## config.mk

```make
export PLATFORM = asap7
export DESIGN_NAME = tmds_pll_ctrl
export DESIGN_NICKNAME = d
export VERILOG_FILES = /design/src/rtl/tmds_pkg.sv /design/src/rtl/sync_2ff.sv /design/src/rtl/tmds_pll_ctrl.sv
export SDC_FILE = /design/constraint.sdc
export NUM_CORES = 1
export LEC_CHECK = 0
export BUFFER_PORTS_ARGS = -buffer_cell BUFx2_ASAP7_75t_R
export CORE_ASPECT_RATIO = 0.7
export CORE_MARGIN = 1.2
export CORE_UTILIZATION = 53
export CORNER = BC
export DETAILED_ROUTE_END_ITERATION = 8
export PLACE_DENSITY_LB_ADDON = 0.05
export SKIP_LAST_GASP = 1
export SLEW_MARGIN = 0
export SYNTH_ARGS = -nofsm -noshare
export SYNTH_HDL_FRONTEND = slang
export SYNTH_HIERARCHICAL = 1
export SYNTH_MINIMUM_KEEP_SIZE = 0
export SYNTH_SLANG_ARGS = --single-unit
```

## constraint.sdc

```tcl
# times in ps, capacitances in fF
create_clock -name clk -period 220 [get_ports clk]
set_input_delay 66 -clock clk [delete_from_list [all_inputs] [get_ports clk]]
set_output_delay 66 -clock clk [all_outputs]
set_load 5 [all_outputs]
```

## src/rtl/tmds_pkg.sv

```systemverilog
// Shared types and constants for the TMDS PLL sequencer.
// The package holds the FSM encoding, the phase/duty field width, their defaults and a max helper.
package tmds_pkg;

  typedef enum logic [2:0] {
    RST_HOLD,
    WAIT_LOCK,
    LOCK_FILT,
    RUN,
    SETTLE
  } pll_state_t;

  localparam int CFG_W = 4;
  localparam logic [CFG_W-1:0] DEF_PSDA_C   = 4'b0000;
  localparam logic [CFG_W-1:0] DEF_DUTYDA_C = 4'b1000;

  function automatic int max_int(input int a, input int b);
    return (a > b) ? a : b;
  endfunction

endpackage

```

## src/rtl/sync_2ff.sv

```systemverilog
// Two-flop level synchronizer for slow asynchronous status inputs.
// The output resets to 0.
module sync_2ff #(
  parameter int WIDTH = 1
) (
  input  logic             clk,
  input  logic             rst_n,
  input  logic [WIDTH-1:0] d,
  output logic [WIDTH-1:0] q
);

  logic [WIDTH-1:0] meta_reg;
  logic [WIDTH-1:0] sync_reg;

  always_ff @(posedge clk or negedge rst_n) begin
    if (!rst_n) begin
      meta_reg <= '0;
      sync_reg <= '0;
    end else begin
      meta_reg <= d;
      sync_reg <= meta_reg;
    end
  end

  assign q = sync_reg;

endmodule

```

## src/rtl/tmds_pll_ctrl.sv

```systemverilog
// TMDS serial-clock PLL sequencer.
// The block pulses the PLL reset and qualifies LOCK before releasing the serializer. It also applies PSDA/DUTYDA updates.
module tmds_pll_ctrl
  import tmds_pkg::*;
#(
  parameter int              RST_CYCLES    = 16,
  parameter int              LOCK_TIMEOUT  = 65536,
  parameter int              STABLE_CYCLES = 1024,
  parameter int              SETTLE_CYCLES = 64,
  parameter int              MAX_RETRY     = 4,
  parameter logic [CFG_W-1:0] DEF_PSDA     = DEF_PSDA_C,
  parameter logic [CFG_W-1:0] DEF_DUTYDA   = DEF_DUTYDA_C
) (
  input  logic             clk,
  input  logic             rst_n,
  input  logic             pll_lock_i,
  output logic             pll_reset_o,
  output logic [CFG_W-1:0] pll_psda_o,
  output logic [CFG_W-1:0] pll_dutyda_o,
  input  logic             cfg_valid,
  input  logic [CFG_W-1:0] cfg_psda,
  input  logic [CFG_W-1:0] cfg_dutyda,
  output logic             cfg_ready,
  output logic             serdes_rst_n_o,
  output logic             pll_ready,
  output logic             pll_fail,
  output logic [7:0]       relock_cnt
);

  localparam int TMAX    = max_int(max_int(RST_CYCLES, LOCK_TIMEOUT),
                                   max_int(STABLE_CYCLES, SETTLE_CYCLES));
  localparam int TIMER_W = max_int($clog2(TMAX + 1), 1);
  localparam int RETRY_W = max_int($clog2(MAX_RETRY + 1), 1);

  localparam logic [TIMER_W-1:0] TIMER_ONE   = TIMER_W'(1);
  localparam logic [TIMER_W-1:0] RST_LAST    = TIMER_W'(RST_CYCLES - 1);
  localparam logic [TIMER_W-1:0] TO_LAST     = TIMER_W'(LOCK_TIMEOUT - 1);
  localparam logic [TIMER_W-1:0] STABLE_LAST = TIMER_W'(STABLE_CYCLES - 1);
  localparam logic [TIMER_W-1:0] SETTLE_LAST = TIMER_W'(SETTLE_CYCLES - 1);
  localparam logic [RETRY_W-1:0] RETRY_MAX   = RETRY_W'(MAX_RETRY);

  pll_state_t         state_reg, state_next;
  logic [TIMER_W-1:0] timer_reg, timer_next;
  logic [RETRY_W-1:0] retry_reg, retry_next;
  logic               fail_reg, fail_next;
  logic [7:0]         relock_reg, relock_next;
  logic [CFG_W-1:0]   psda_reg, psda_next;
  logic [CFG_W-1:0]   dutyda_reg, dutyda_next;
  logic               pll_reset_reg, serdes_rst_n_reg, ready_reg;
  logic               lock_s;

  sync_2ff #(.WIDTH(1)) u_lock_sync (
    .clk   (clk),
    .rst_n (rst_n),
    .d     (pll_lock_i),
    .q     (lock_s)
  );

  // A lock drop in RUN always wins over a pending update.
  assign cfg_ready = (state_reg == RUN) && lock_s;

  always_comb begin
    state_next  = state_reg;
    timer_next  = timer_reg + TIMER_ONE;
    retry_next  = retry_reg;
    fail_next   = fail_reg;
    relock_next = relock_reg;
    psda_next   = psda_reg;
    dutyda_next = dutyda_reg;

    case (state_reg)
      RST_HOLD: begin
        if (timer_reg == RST_LAST) state_next = WAIT_LOCK;
      end
      WAIT_LOCK: begin
        if (lock_s) begin
          state_next = LOCK_FILT;
        end else if (timer_reg == TO_LAST) begin
          if (retry_reg != RETRY_MAX) retry_next = retry_reg + 1'b1;
          if (retry_next == RETRY_MAX) fail_next = 1'b1;
          state_next = RST_HOLD;
        end
      end
      LOCK_FILT: begin
        if (!lock_s) begin
          state_next = WAIT_LOCK;
        end else if (timer_reg == STABLE_LAST) begin
          state_next = RUN;
          retry_next = '0;
          fail_next  = 1'b0;
        end
      end
      RUN: begin
        timer_next = '0;
        if (!lock_s) begin
          if (relock_reg != 8'hFF) relock_next = relock_reg + 8'd1;
          state_next = RST_HOLD;
        end else if (cfg_valid) begin
          psda_next   = cfg_psda;
          dutyda_next = cfg_dutyda;
          state_next  = SETTLE;
        end
      end
      SETTLE: begin
        if (!lock_s) begin
          if (relock_reg != 8'hFF) relock_next = relock_reg + 8'd1;
          state_next = RST_HOLD;
        end else if (timer_reg == SETTLE_LAST) begin
          state_next = RUN;
        end
      end
      default: state_next = RST_HOLD;
    endcase

    // Every state entry restarts the shared timer.
    if (state_next != state_reg) timer_next = '0;
  end

  always_ff @(posedge clk or negedge rst_n) begin
    if (!rst_n) begin
      state_reg        <= RST_HOLD;
      timer_reg        <= '0;
      retry_reg        <= '0;
      fail_reg         <= 1'b0;
      relock_reg       <= 8'd0;
      psda_reg         <= DEF_PSDA;
      dutyda_reg       <= DEF_DUTYDA;
      pll_reset_reg    <= 1'b1;
      serdes_rst_n_reg <= 1'b0;
      ready_reg        <= 1'b0;
    end else begin
      state_reg        <= state_next;
      timer_reg        <= timer_next;
      retry_reg        <= retry_next;
      fail_reg         <= fail_next;
      relock_reg       <= relock_next;
      psda_reg         <= psda_next;
      dutyda_reg       <= dutyda_next;
      pll_reset_reg    <= (state_next == RST_HOLD);
      serdes_rst_n_reg <= (state_next == RUN);
      ready_reg        <= (state_next == RUN);
    end
  end

  assign pll_reset_o    = pll_reset_reg;
  assign pll_psda_o     = psda_reg;
  assign pll_dutyda_o   = dutyda_reg;
  assign serdes_rst_n_o = serdes_rst_n_reg;
  assign pll_ready      = ready_reg;
  assign pll_fail       = fail_reg;
  assign relock_cnt     = relock_reg;

endmodule

```

* Word-level counts from Yosys, hierarchy flattened
Cells that the tools add are included.
** Operators by class
- Add/sub/neg operators :: 3
- Equality and inequality tests :: 18
- Multiplexer cells :: 27
- Bitwise logic cells :: 1
- Reductions and logical operators :: 9
** Operators by type and width (number)
- two-way mux 3 bit :: 17
- two-way mux 17 bit :: 2
- adder 17 x 1 -> 17 bit, second input constant :: 1
- == test 17 x 10 -> 1 bit, second input constant :: 1
- == test 17 x 16 -> 1 bit, second input constant :: 1
- == test 17 x 4 -> 1 bit, second input constant :: 1
- == test 17 x 6 -> 1 bit, second input constant :: 1
- case mux 3 bit (5 select lines) :: 1
- == test 3 x 2 -> 1 bit, second input constant :: 3
- adder 8 x 1 -> 8 bit, second input constant :: 1
- != test 2 bit, second input constant :: 4
- != test 8 bit, second input constant :: 1
- == test 3 bit, second input constant :: 2
- zero test 3 bit :: 2
- case mux 3 bit (2 select lines) :: 1
- AND reduction 3 bit :: 2
- AND reduction 6 bit :: 1
- two-way mux 1 bit :: 5
- AND reduction 5 bit :: 1
- adder 3 x 1 -> 3 bit, second input constant :: 1
- == test 3 x 1 -> 1 bit, second input constant :: 1
- != test 3 bit :: 1
- != test 3 bit, second input constant :: 1
- != test 2 x 1 -> 1 bit, second input constant :: 1
- 5 further kinds :: 5
** Word-level totals
- Bits in registers :: 44
- Output and inout bits :: 21
- Word-level logic and storage cells :: 69

* Longest topological paths before layout
Gate-level depths: netlist (run 1).
- Depth in word-level cells :: 10
- Depth in mapped cells :: 9

* By module
Netlist (run 1), hierarchy kept.
** By module, submodules not included
- tmds_pll_ctrl :: times used 1, cells an instance 229, area an instance 34.103 um^2, seq. area each 15.921 um^2
- sync_2ff :: times used 1, cells an instance 5, area an instance 0.948 um^2, seq. area each 0.758 um^2

* Worst setup path after synthesis (run 1)
OpenSTA, ideal clock, no wires.
- Kind :: flip-flop to flip-flop
- Start :: register timer_reg[0]
- End :: register timer_reg[15]
- Arrival :: 235.2 ps
- Data required time :: 205.1 ps
- Path slack :: -30.1 ps
- Stages on the path, launching flop included :: 9
- Buffers on the path :: 2
- Period minus slack after synthesis :: 250.1 ps
- Cells stage by stage :: DFFASRHQNx1 OR5x1 BUFx6f OR3x1 BUFx3 OR3x1 OR2x2 XOR2x2 AND4x2
** Between the ends
- Word-level cells in the longest chain between the ends :: 6
- Elaborated cells between the ends (all ways) :: 16
- Those cells by class :: add/sub (1); eq/ne (5); mux (10)
** RTL lines
- from (decl) :: RTL line tmds_pll_ctrl.sv:43 : logic [TIMER_W-1:0] timer_reg, timer_next;
- from (signal assigned) :: RTL line tmds_pll_ctrl.sv:133 : timer_reg <= timer_next;
- == test 17 x 6 -> 1 bit, or another cell as far along :: RTL line tmds_pll_ctrl.sv:108 : end else if (timer_reg == SETTLE_LAST) begin
- two-way mux 3 bit, on equally long branches :: RTL line tmds_pll_ctrl.sv:108, tmds_pll_ctrl.sv:78, tmds_pll_ctrl.sv:87
- two-way mux 3 bit, on equally long branches :: RTL line tmds_pll_ctrl.sv:105, tmds_pll_ctrl.sv:76, tmds_pll_ctrl.sv:85
- case mux 3 bit (5 select lines) :: RTL line tmds_pll_ctrl.sv:71 : case (state_reg)
- != test 3 bit :: RTL line tmds_pll_ctrl.sv:116 : if (state_next != state_reg) timer_next = '0;
- two-way mux 17 bit (*) :: RTL line tmds_pll_ctrl.sv:116
- named net timer_next[15] :: RTL line tmds_pll_ctrl.sv:43
Mark *: on every way through the listed nets, which the timed path passes. The rest lies on a longest branch.
A chain may end at the register's enable or synchronous reset.

* Worst setup path in the final report (run 1)
- Start :: register timer_reg[4]
- End :: register timer_reg[15]
Same word-level chain as after synthesis.

==> impl_metrics.csv, run 1 <==
group,metric,value,unit
power_and_ir_drop,power.switching,0.372,mW
clock_tree,clk_pin_slew_worst_paths,31,ps
synthesis,yosys.cell_count.top_type,"DFFASRHQNx1",
timing,hold_viol,0,
timing,fin_skew,4.81,ps
setup_path,cpPeakStageDelay,47,ps
setup_path,r2r-end,"timer_reg[15]",
placement,dp_cells,386,
finish,area_delta_synth_final,30.9,%
power_and_ir_drop,peakVddDrop,6100,uV
setup_path,reg2regPathDepth,6,
detailed_routing,vias,2671,
placement,place.port_buffers,32,
hold_path,hold_end,"u_lock_sync/meta_reg",
setup_path,crit_type,"reg -> reg",
die,top_level_ports,33,
timing,finalMaxSlewViolations,0,
setup_path,required,249,ps
detailed_routing,routed_wl,701,um
setup_path,crit_path_top_delay_cell,"DFFASRHQNx1",
timing,layout_worst_path_cycle_share,104,%
synthesis,avgSynthCellArea,0.150,um2
setup_path,worst_setup_path_start_kind,"flop",
global_route,grt_overflow,0,
clock_tree,cts_buffers,5,
finish,layout-drive-gt1-share,44.3,%
detailed_routing,wl_per_cell,1.71,um
finish,stdcell_count,409,
power_and_ir_drop,p_int,0.579,mW
synthesis,ys.flop_type,"DFFASRHQNx1",
setup_path,crit_path_max_fanout,4,
synthesis,ys_types,33,
power_and_ir_drop,p_leak,28.2,nW
timing,finalCriticalPeriod,228,ps
setup_path,arrival,257,ps
timing,hold_ws,20.1,ps
timing,fmax,4.38,GHz
clock_tree,htree_levels,2,
global_route,track_usage,7.72,%
synthesis,async_reset_ff_share,100,%
finish,diodes,0,
synthesis,synth.yosys.seq_area_share,47.6,%
global_route,grt_max_degree,25,
timing,worst_slack,-8.17,ps
die,die_h,9.20,um
detailed_routing,first_iter_violations,26,
timing,slew_headroom,74.6,%
timing,tightest_slew,81.3,ps
finish,post-route-util,73.2,%
detailed_routing,ant_nets,0,
clock_tree,tritoncts,"done",
run_status,violations,"setup timing",
finish,largest_reg_flops,17,
synthesis,synthCells,234,
synthesis,synth_top_area_cell,"DFFASRHQNx1",
hold_path,hp-start,"pll_lock_i",
clock_tree,clockBufferDepth,2,
hold_path,hold_path.class,"in -> reg",
power_and_ir_drop,p_comb_share,51.3,%
setup_path,regToRegStartpoint,"timer_reg[4]",
setup_path,reg2reg_slack,-8,ps
clock_tree,clk_latency,42,ps
power_and_ir_drop,power_frac_seq,30.4,%
hold_path,min_path_cells,1,
clock_tree,cts_sinks,44,
placement,gp_congestion,0.565,
synthesis,yosysTopAreaCellShare,47.6,%
timing,setup_viol,22,
power_and_ir_drop,p_clk_share,18.4,%
global_route,grt_pass1_wl,1140,um
synthesis,ys_seq_elements,44,
placement,pre_cts_ws,-6.59,ps
synthesis,yosys_warnings,33,
die,rows,24,
run_status,status,"complete, but fails checks",
detailed_routing,vias_per_cell,6.53,
clock_tree,clock-root-buffer,"BUFx2",
power_and_ir_drop,pwr_density_cell,20700,nW/um2
setup_path,end_kind,"flop",
run,max-cap-violations,0,
die,design.core.area,62.6,um2
placement,hpwl,486,um
setup_path,cp_cell_sequence,"OR5x1 -> OR3x1 -> OR3x1 -> OR2x2 -> XOR2x2 -> AND4x2",
die,die_width,12.1,um
detailed_routing,drt_pass1_iterations,4,
timing,rsz0062_at_grt,"yes",
finish,fin_nets,372,
global_route,grt_pass1_vias,2408,
synthesis,yosys-top-cells-count,"DFFASRHQNx1 (44), INVx1 (31), AND4x2 (17)",
die,die-area,112,um2
finish,fillers,353,
setup_path,path_common_cell,"OR3x1",
power_and_ir_drop,swShare,39.1,%
die,initial_utilization,56.0,%
synthesis,ys_top_cells_by_area,"DFFASRHQNx1 (48%), AND4x2 (5.7%), XNOR2x2 (4.6%), XOR2x2 (4.6%), AO21x1 (4.0%)",
detailed_routing,drc,0,
synthesis,netlist_area,35.1,um2
## metal layers
layer | wire [um] | GRT usage (%) | up-vias
M6 | 0 | 0 | 0
M4 | 63 | 1.98 | 21
M1 | - | - | 1010
M2 | 297 | 19.9 | 1479
M7 | 0 | 0 | -
M3 | 322 | 13.8 | 161
M5 | 18 | 2.10 | 0
## power by group through the flow
stage / registers, mW / clock network (mW) / logic, mW
final: 0.289 / 0.175 / 0.487
after floorplan: 0.310 / 0 / 0.322
after global placement: 0.301 / 0 / 0.427
after global routing: 0.290 / 0.182 / 0.505
after detailed placement: 0.301 / 0 / 0.430
after CTS: 0.288 / 0.175 / 0.465
## logic make-up (layout without fill, tap and decap cells)
logic type,Yosys count,after routing,synth area share [%]
AOI/OAI and AO/OA,38,41,11.1
xor gates and xnor gates,20,22,9.15
buffers and inverters,43,123,6.82
DFF,44,44,47.6
other,2,44,0.250
and+or+nand+nor,87,87,25.0
## cells in the final DEF (no fill, tap or decap), drive strengths merged
cell / Yosys / layout
OR5: 4 / 4
AO221: 1 / 1
DFFASRHQN: 44 / 44
OR2: 6 / 6
AOI22: 1 / 1
OR3: 13 / 13
TIEHI: 2 / 44
AND2: 7 / 7
OA211: 1 / 1
XNOR2: 10 / 12
XOR2: 10 / 10
AND4: 20 / 20
AND5: 2 / 2
NOR3: 1 / 1
BUF: 10 / 89
OR4: 7 / 7
NAND3: 1 / 1
INV: 33 / 34
AO21: 16 / 16
OAI21: 9 / 9
AOI21: 2 / 2
OA21: 8 / 11
NAND2: 6 / 6
NOR2: 8 / 8
AND3: 12 / 12
## metrics by stage
step	power, mW	instance area, um2	setup TNS (ps)
final	0.951	45.9	-56.8
after global routing	0.977	45.9	-126
after CTS	0.928	45.3	-30.4
after detailed placement	0.731	43.4	-95.4
after global placement	0.728	43.4	-68.0
after floorplan	0.632	36.9	-252
## what timing repair did
action | 4_1_cts | 5_1_grt
gates resized for setup | 3 | 0
hold buffers | 0 | 0
setup endpoints to repair | 22 | 22
setup buffers | 6 | 4
pin swaps | 15 | 16
cloned | 4 | 1
## critical path: cells and delay by family, from the launching register on
family,cells,cell delay (ps)
xor+xnor,1,23
flops,1,47
simple gates,5,146
## how the worst max path moves through the flow
stage / start / endpoint
2_1_floorplan: timer_reg[1] / timer_reg[15]
3_3_place_gp: cfg_valid / timer_reg[9]
3_5_place_dp: timer_reg[4] / retry_reg[0]
4_1_cts: timer_reg[4] / timer_reg[15]
5_1_grt: state_reg[0] / cfg_ready
6_report: timer_reg[4] / timer_reg[15]
## cell type report
class	instances	area, um2	area share, %
Multi-Input combinational cell	150	16.6	36.2
Tap cell	48	1.40	3.05
Timing Repair Buffer	82	6.95	15.2
Inverter	33	1.52	3.31
Sequential cell	44	16.7	36.4
Tie cell	44	1.92	4.20
Clock buffer	7	0.714	1.56
Clock inverter	1	0.0729	0.159
Power figures use the tool's default switching activity.
==> run 2, diff against run 1 <==
--- a/config.mk
+++ b/config.mk
@@ -11,6 +11,7 @@
 export CORE_UTILIZATION = 53
 export CORNER = BC
 export DETAILED_ROUTE_END_ITERATION = 8
+export GPL_TIMING_DRIVEN = 0
 export PLACE_DENSITY_LB_ADDON = 0.05
 export SKIP_LAST_GASP = 1
 export SLEW_MARGIN = 0
==> impl_metrics.csv, run 2 (synthesis results as in run 1) <==
group,metric,value,unit
timing,slew_headroom,54.8,%
placement,dp_cells,356,
setup_path,path_common_cell,"OR3x1",
clock_tree,tritoncts,"done",
detailed_routing,wl_per_cell,1.63,um
run_status,violations,"setup timing",
die,top_level_ports,33,
finish,regArea,16.7,um2
placement,hpwl,431,um
power_and_ir_drop,p_comb_share,55.3,%
finish,largest_reg_flops,17,
die,die-area,112,um2
setup_path,required,246,ps
timing,worst_slack,-21.4,ps
power_and_ir_drop,power.switching,0.374,mW
global_route,grt_pass1_vias,2311,
setup_path,reg2regPathDepth,8,
detailed_routing,m3_length,312,um
timing,hold_viol,0,
setup_path,crit_path_top_delay_cell,"DFFASRHQNx1",
finish,area_delta_synth_final,31.9,%
die,rows,24,
placement,place.port_buffers,32,
hold_path,min_path_cells,1,
setup_path,regToRegStartpoint,"timer_reg[1]",
finish,final_cell_mix,"DFFASRHQNx1 (44), TIEHIx1 (44), BUFx3 (43)",
power_and_ir_drop,peakVddDrop,5610,uV
detailed_routing,vias_per_cell,6.38,
clock_tree,cts_buffers,5,
setup_path,crit_type,"reg -> reg",
finish,layout-drive-gt1-share,46.3,%
timing,setup_viol,23,
setup_path,worst_setup_path_start_kind,"flop",
timing,finalCriticalPeriod,241,ps
die,design.core.area,62.6,um2
detailed_routing,drc,0,
clock_tree,ctsHoldBuffers,0,
power_and_ir_drop,p_clk_share,15.5,%
detailed_routing,ant_nets,0,
run_status,status,"complete, but fails checks",
placement,gp_congestion,0.576,
timing,rsz0062_at_grt,"yes",
power_and_ir_drop,p_int,0.626,mW
global_route,grt_pass1_wl,1030,um
die,die_width,12.1,um
power_and_ir_drop,power,1.00,mW
finish,fin_nets,372,
clock_tree,clk_pin_slew_worst_paths,28,ps
timing,layout_worst_path_cycle_share,110,%
hold_path,hp-start,"pll_lock_i",
detailed_routing,wl_m2,262,um
detailed_routing,top_layer_used,"M5",
clock_tree,cts_sinks,44,
hold_path,hold_end,"u_lock_sync/meta_reg",
setup_path,reg2reg_slack,-21,ps
timing,hold_ws,22.7,ps
power_and_ir_drop,pwr_density_cell,21600,nW/um2
setup_path,cpPeakStageDelay,47,ps
setup_path,r2r-end,"timer_reg[15]",
power_and_ir_drop,power_frac_seq,29.2,%
clock_tree,htree_levels,2,
clock_tree,clockBufferDepth,2,
timing,tightest_slew,145,ps
global_route,track_usage,6.86,%
clock_tree,clock-root-buffer,"BUFx2",
detailed_routing,vias,2608,
setup_path,end_kind,"flop",
die,initial_utilization,56.0,%
power_and_ir_drop,swShare,37.4,%
global_route,grt_max_degree,45,
timing,finalMaxSlewViolations,0,
detailed_routing,drt_pass1_iterations,4,
detailed_routing,m4_length,67,um
detailed_routing,routed_wl,665,um
power_and_ir_drop,p_leak,29.9,nW
timing,fmax,4.14,GHz
detailed_routing,first_iter_violations,57,
hold_path,hold_path.class,"in -> reg",
finish,stdcell_count,409,
clock_tree,clk_latency,40,ps
finish,fillers,318,
global_route,grt_overflow,0,
finish,diodes,0,
setup_path,arrival,268,ps
setup_path,cp_cell_sequence,"OR5x1 -> BUFx6f -> OR3x1 -> BUFx3 -> OR3x1 -> OR2x2 -> XOR2x2 -> AND4x2",
run,max-cap-violations,0,
finish,multi_input_area,16.1,um2
timing,fin_skew,3.90,ps
die,die_h,9.20,um
setup_path,crit_path_max_fanout,6,
[run 2: metrics by stage]
step	setup WS [ps]	TNS (ps)	cell area [um2]	utilization, %
floorplan	-26.6	-252	36.9	-
global placement	-33.8	-502	40.7	64.9
detailed placement	-34.8	-530	40.7	64.9
CTS	-18.6	-259	43.7	69.8
global route	-25.3	-482	46.2	73.8
finish	-21.4	-392	46.2	73.8
[run 2: how the worst max path moves through the flow]
stage                 startpoint       endpoint  slack [ps]  depth (start not counted)
finish              timer_reg[1]  timer_reg[15]         -21                          8
global route        timer_reg[1]  timer_reg[15]         -25                          8
CTS                 state_reg[2]      cfg_ready         -19                          6
detailed placement  timer_reg[0]  timer_reg[15]         -35                          8
global placement    timer_reg[1]  timer_reg[15]         -34                          8
floorplan           timer_reg[1]  timer_reg[15]         -27                          8
[run 2: final cells by class]
cell class | count | share of cell area [%]
flip-flops and latches | 44 | 36.1
multi-input cells | 145 | 34.8
repair buffers | 78 | 14.8
tie cells | 44 | 4.16
inverters | 33 | 3.38
well taps | 48 | 3.03
plain buffers | 9 | 2.27
clock buffers | 8 | 1.48
[run 2: layer usage]
layer / GRT usage [%] / vias to the layer above
M1: - / 1005
M2: 17.3 / 1399
M3: 12.5 / 174
M4: 1.66 / 30
M5: 2.10 / 0
M6: 0 / 0
M7: 0 / -
[run 2: repair_timing]
action / in CTS / in global routing
setup buffers: 23 / 21
endpoints found under the setup margin: 26 / 24
pin swaps: 6 / 26
endpoints found under the hold margin: 0 / 0
gates resized for setup: 11 / 17
gates cloned: 0 / 2
[run 2: critical path, delay by kind of cell, from the launching register on]
kind / cells / cell delay, ps
buf+inv: 2 / 34
flops: 1 / 47
xor+xnor: 1 / 23
simple gates: 5 / 122
[run 2: power by group through the flow]
stage | sequential, mW | combinational [mW] | clock (mW)
after floorplan | 0.310 | 0.322 | 0
after global placement | 0.314 | 0.379 | 0
after detailed placement | 0.315 | 0.381 | 0
after CTS | 0.291 | 0.453 | 0.158
after global routing | 0.294 | 0.573 | 0.165
final | 0.292 | 0.553 | 0.155
==> run 3, diff against run 2 <==
--- a/config.mk
+++ b/config.mk
@@ -8,7 +8,7 @@
 export BUFFER_PORTS_ARGS = -buffer_cell BUFx2_ASAP7_75t_R
 export CORE_ASPECT_RATIO = 0.7
 export CORE_MARGIN = 1.2
-export CORE_UTILIZATION = 53
+export CORE_UTILIZATION = 58
 export CORNER = BC
 export DETAILED_ROUTE_END_ITERATION = 8
 export GPL_TIMING_DRIVEN = 0
==> constraint.sdc (replaced) <==
# times in ps, capacitances in fF
create_clock -name clk -period 230 [get_ports clk]
set_input_delay 69 -clock clk [delete_from_list [all_inputs] [get_ports clk]]
set_output_delay 69 -clock clk [all_outputs]
set_load 5 [all_outputs]
==> impl_metrics.csv, run 3 (synthesis results as in run 1) <==
group,metric,value,unit
placement,hpwl,444,um
power_and_ir_drop,p_leak,26.4,nW
die,design.core.area,57.3,um2
detailed_routing,first_iter_violations,60,
clock_tree,clock-root-buffer,"BUFx2",
power_and_ir_drop,peakVddDrop,8440,uV
detailed_routing,vias_per_cell,6.49,
global_route,track_usage,7.94,%
timing,fmax,4.16,GHz
setup_path,end_kind,"flop",
global_route,grt_pass1_wl,1090,um
power_and_ir_drop,power.switching,0.344,mW
setup_path,crit_path_top_delay_cell,"DFFASRHQNx1",
setup_path,crit_family,"simple AND/OR/NAND/NOR gates",
detailed_routing,routed_wl,648,um
clock_tree,htree_levels,2,
finish,regArea,16.7,um2
timing,hold_ws,24.1,ps
timing,fin_skew,4.00,ps
timing,finalMaxSlewViolations,0,
die,top_level_ports,33,
placement,place.port_buffers,32,
power_and_ir_drop,p_comb_share,51.2,%
clock_tree,cts_sinks,44,
clock_tree,tritoncts,"done",
finish,diodes,0,
setup_path,cpPeakStageDelay,49,ps
setup_path,crit_type,"reg -> reg",
run_status,status,"complete, but fails checks",
finish,final_cell_mix,"DFFASRHQNx1 (44), TIEHIx1 (44), BUFx2 (39)",
finish,largest_reg_flops,17,
finish,fillers,293,
placement,placed_area,40.6,um2
detailed_routing,m4_length,65,um
timing,tightest_slew,154,ps
finish,fin_nets,354,
finish,final_area,44.1,um2
finish,stdcell_count,389,
power_and_ir_drop,power_frac_seq,30.9,%
power_and_ir_drop,power,0.897,mW
setup_path,required,257,ps
clock_tree,cts_buffers,5,
power_and_ir_drop,pwr_density_cell,20300,nW/um2
hold_path,hold_path.class,"in -> reg",
setup_path,worst_setup_path_start_kind,"flop",
run_status,violations,"setup timing",
detailed_routing,m3_length,307,um
power_and_ir_drop,p_int,0.553,mW
global_route,grt_max_degree,45,
placement,gp_congestion,0.571,
placement,dp_cells,354,
clock_tree,clk_latency,40,ps
timing,slew_headroom,51.9,%
clock_tree,clockBufferDepth,2,
die,die_width,11.7,um
detailed_routing,vias,2526,
detailed_routing,drt_pass1_iterations,3,
power_and_ir_drop,p_clk_share,17.9,%
finish,post-route-util,77.0,%
timing,setup_viol,18,
clock_tree,clk_pin_slew_worst_paths,30,ps
setup_path,cp_cell_sequence,"OR5x1 -> BUFx6f -> OR3x1 -> BUFx3 -> OR3x1 -> OR2x2 -> XOR2x2 -> AND4x2",
die,rows,23,
placement,pre_cts_ws,-25.7,ps
finish,area_delta_synth_final,26.0,%
global_route,grt_pass1_vias,2336,
die,die_h,8.90,um
global_route,grt_overflow,0,
finish,layout-drive-gt1-share,42.9,%
timing,final.setup.tns,-90.0,ps
setup_path,arrival,267,ps
power_and_ir_drop,swShare,38.4,%
setup_path,path_common_cell,"OR3x1",
detailed_routing,ant_nets,0,
setup_path,path_buf_inv,2,
die,initial_utilization,61.1,%
detailed_routing,wl_per_cell,1.67,um
timing,rsz0062_at_grt,"yes",
setup_path,crit_path_max_fanout,6,
timing,layout_worst_path_cycle_share,105,%
run,max-cap-violations,0,
finish,multi_input_area,16.0,um2
detailed_routing,drc,0,
timing,hold_viol,0,
detailed_routing,wl_m2,256,um
timing,worst_slack,-10.5,ps
die,die-area,104,um2
timing,finalCriticalPeriod,240,ps
run 3: changes by cell type in the layout (fill, tap and decap cells not counted), sizes merged:
cell / previous run / this run
BUF: 95 / 76
INV: 33 / 34
run 3: final timing paths:
kind,to,slack (ps),cells past startpoint,start
worst max-delay path,timer_reg[15],-10,8,timer_reg[3]
worst max register to register,timer_reg[15],-10,8,timer_reg[3]
worst min register to register,u_lock_sync/q,35,1,u_lock_sync/meta_reg
min in group asynchronous,relock_cnt[3],47,1,rst_n
worst min-delay path,u_lock_sync/meta_reg,24,1,pll_lock_i
max in group asynchronous,pll_dutyda_o[3],114,1,rst_n
run 3: final cells by class:
cell class / count / share of cell area [%]
Buffer: 8 / 1.85
Clock buffer: 7 / 1.52
Clock inverter: 1 / 0.165
Inverter: 33 / 3.53
Multi-Input combinational cell: 145 / 36.2
Sequential cell: 44 / 37.8
Tap cell: 46 / 3.04
Tie cell: 44 / 4.36
Timing Repair Buffer: 61 / 11.6
run 3: timing repair:
action | CTS | global route
setup endpoints to repair | 22 | 23
pin swaps | 13 | 4
hold buffers | 0 | 0
resized for setup | 15 | 1
gates cloned | 1 | 0
setup buffers | 26 | 2
run 3: power groups by stage:
stage / registers, mW / clock network [mW] / logic, mW
after floorplan: 0.296 / 0 / 0.308
after global placement: 0.300 / 0 / 0.361
after detailed placement: 0.301 / 0 / 0.362
after CTS: 0.277 / 0.161 / 0.459
after global routing: 0.280 / 0.168 / 0.477
final: 0.277 / 0.161 / 0.459
run 3: per-layer routing:
metal | vias up | track usage, % | part of all wire [%]
M7 | - | 0 | 0
M6 | 0 | 0 | 0
M5 | 0 | 1.76 | 2.8
M4 | 24 | 2.10 | 10
M3 | 165 | 15.4 | 47
M2 | 1368 | 19.4 | 40
M1 | 969 | - | -
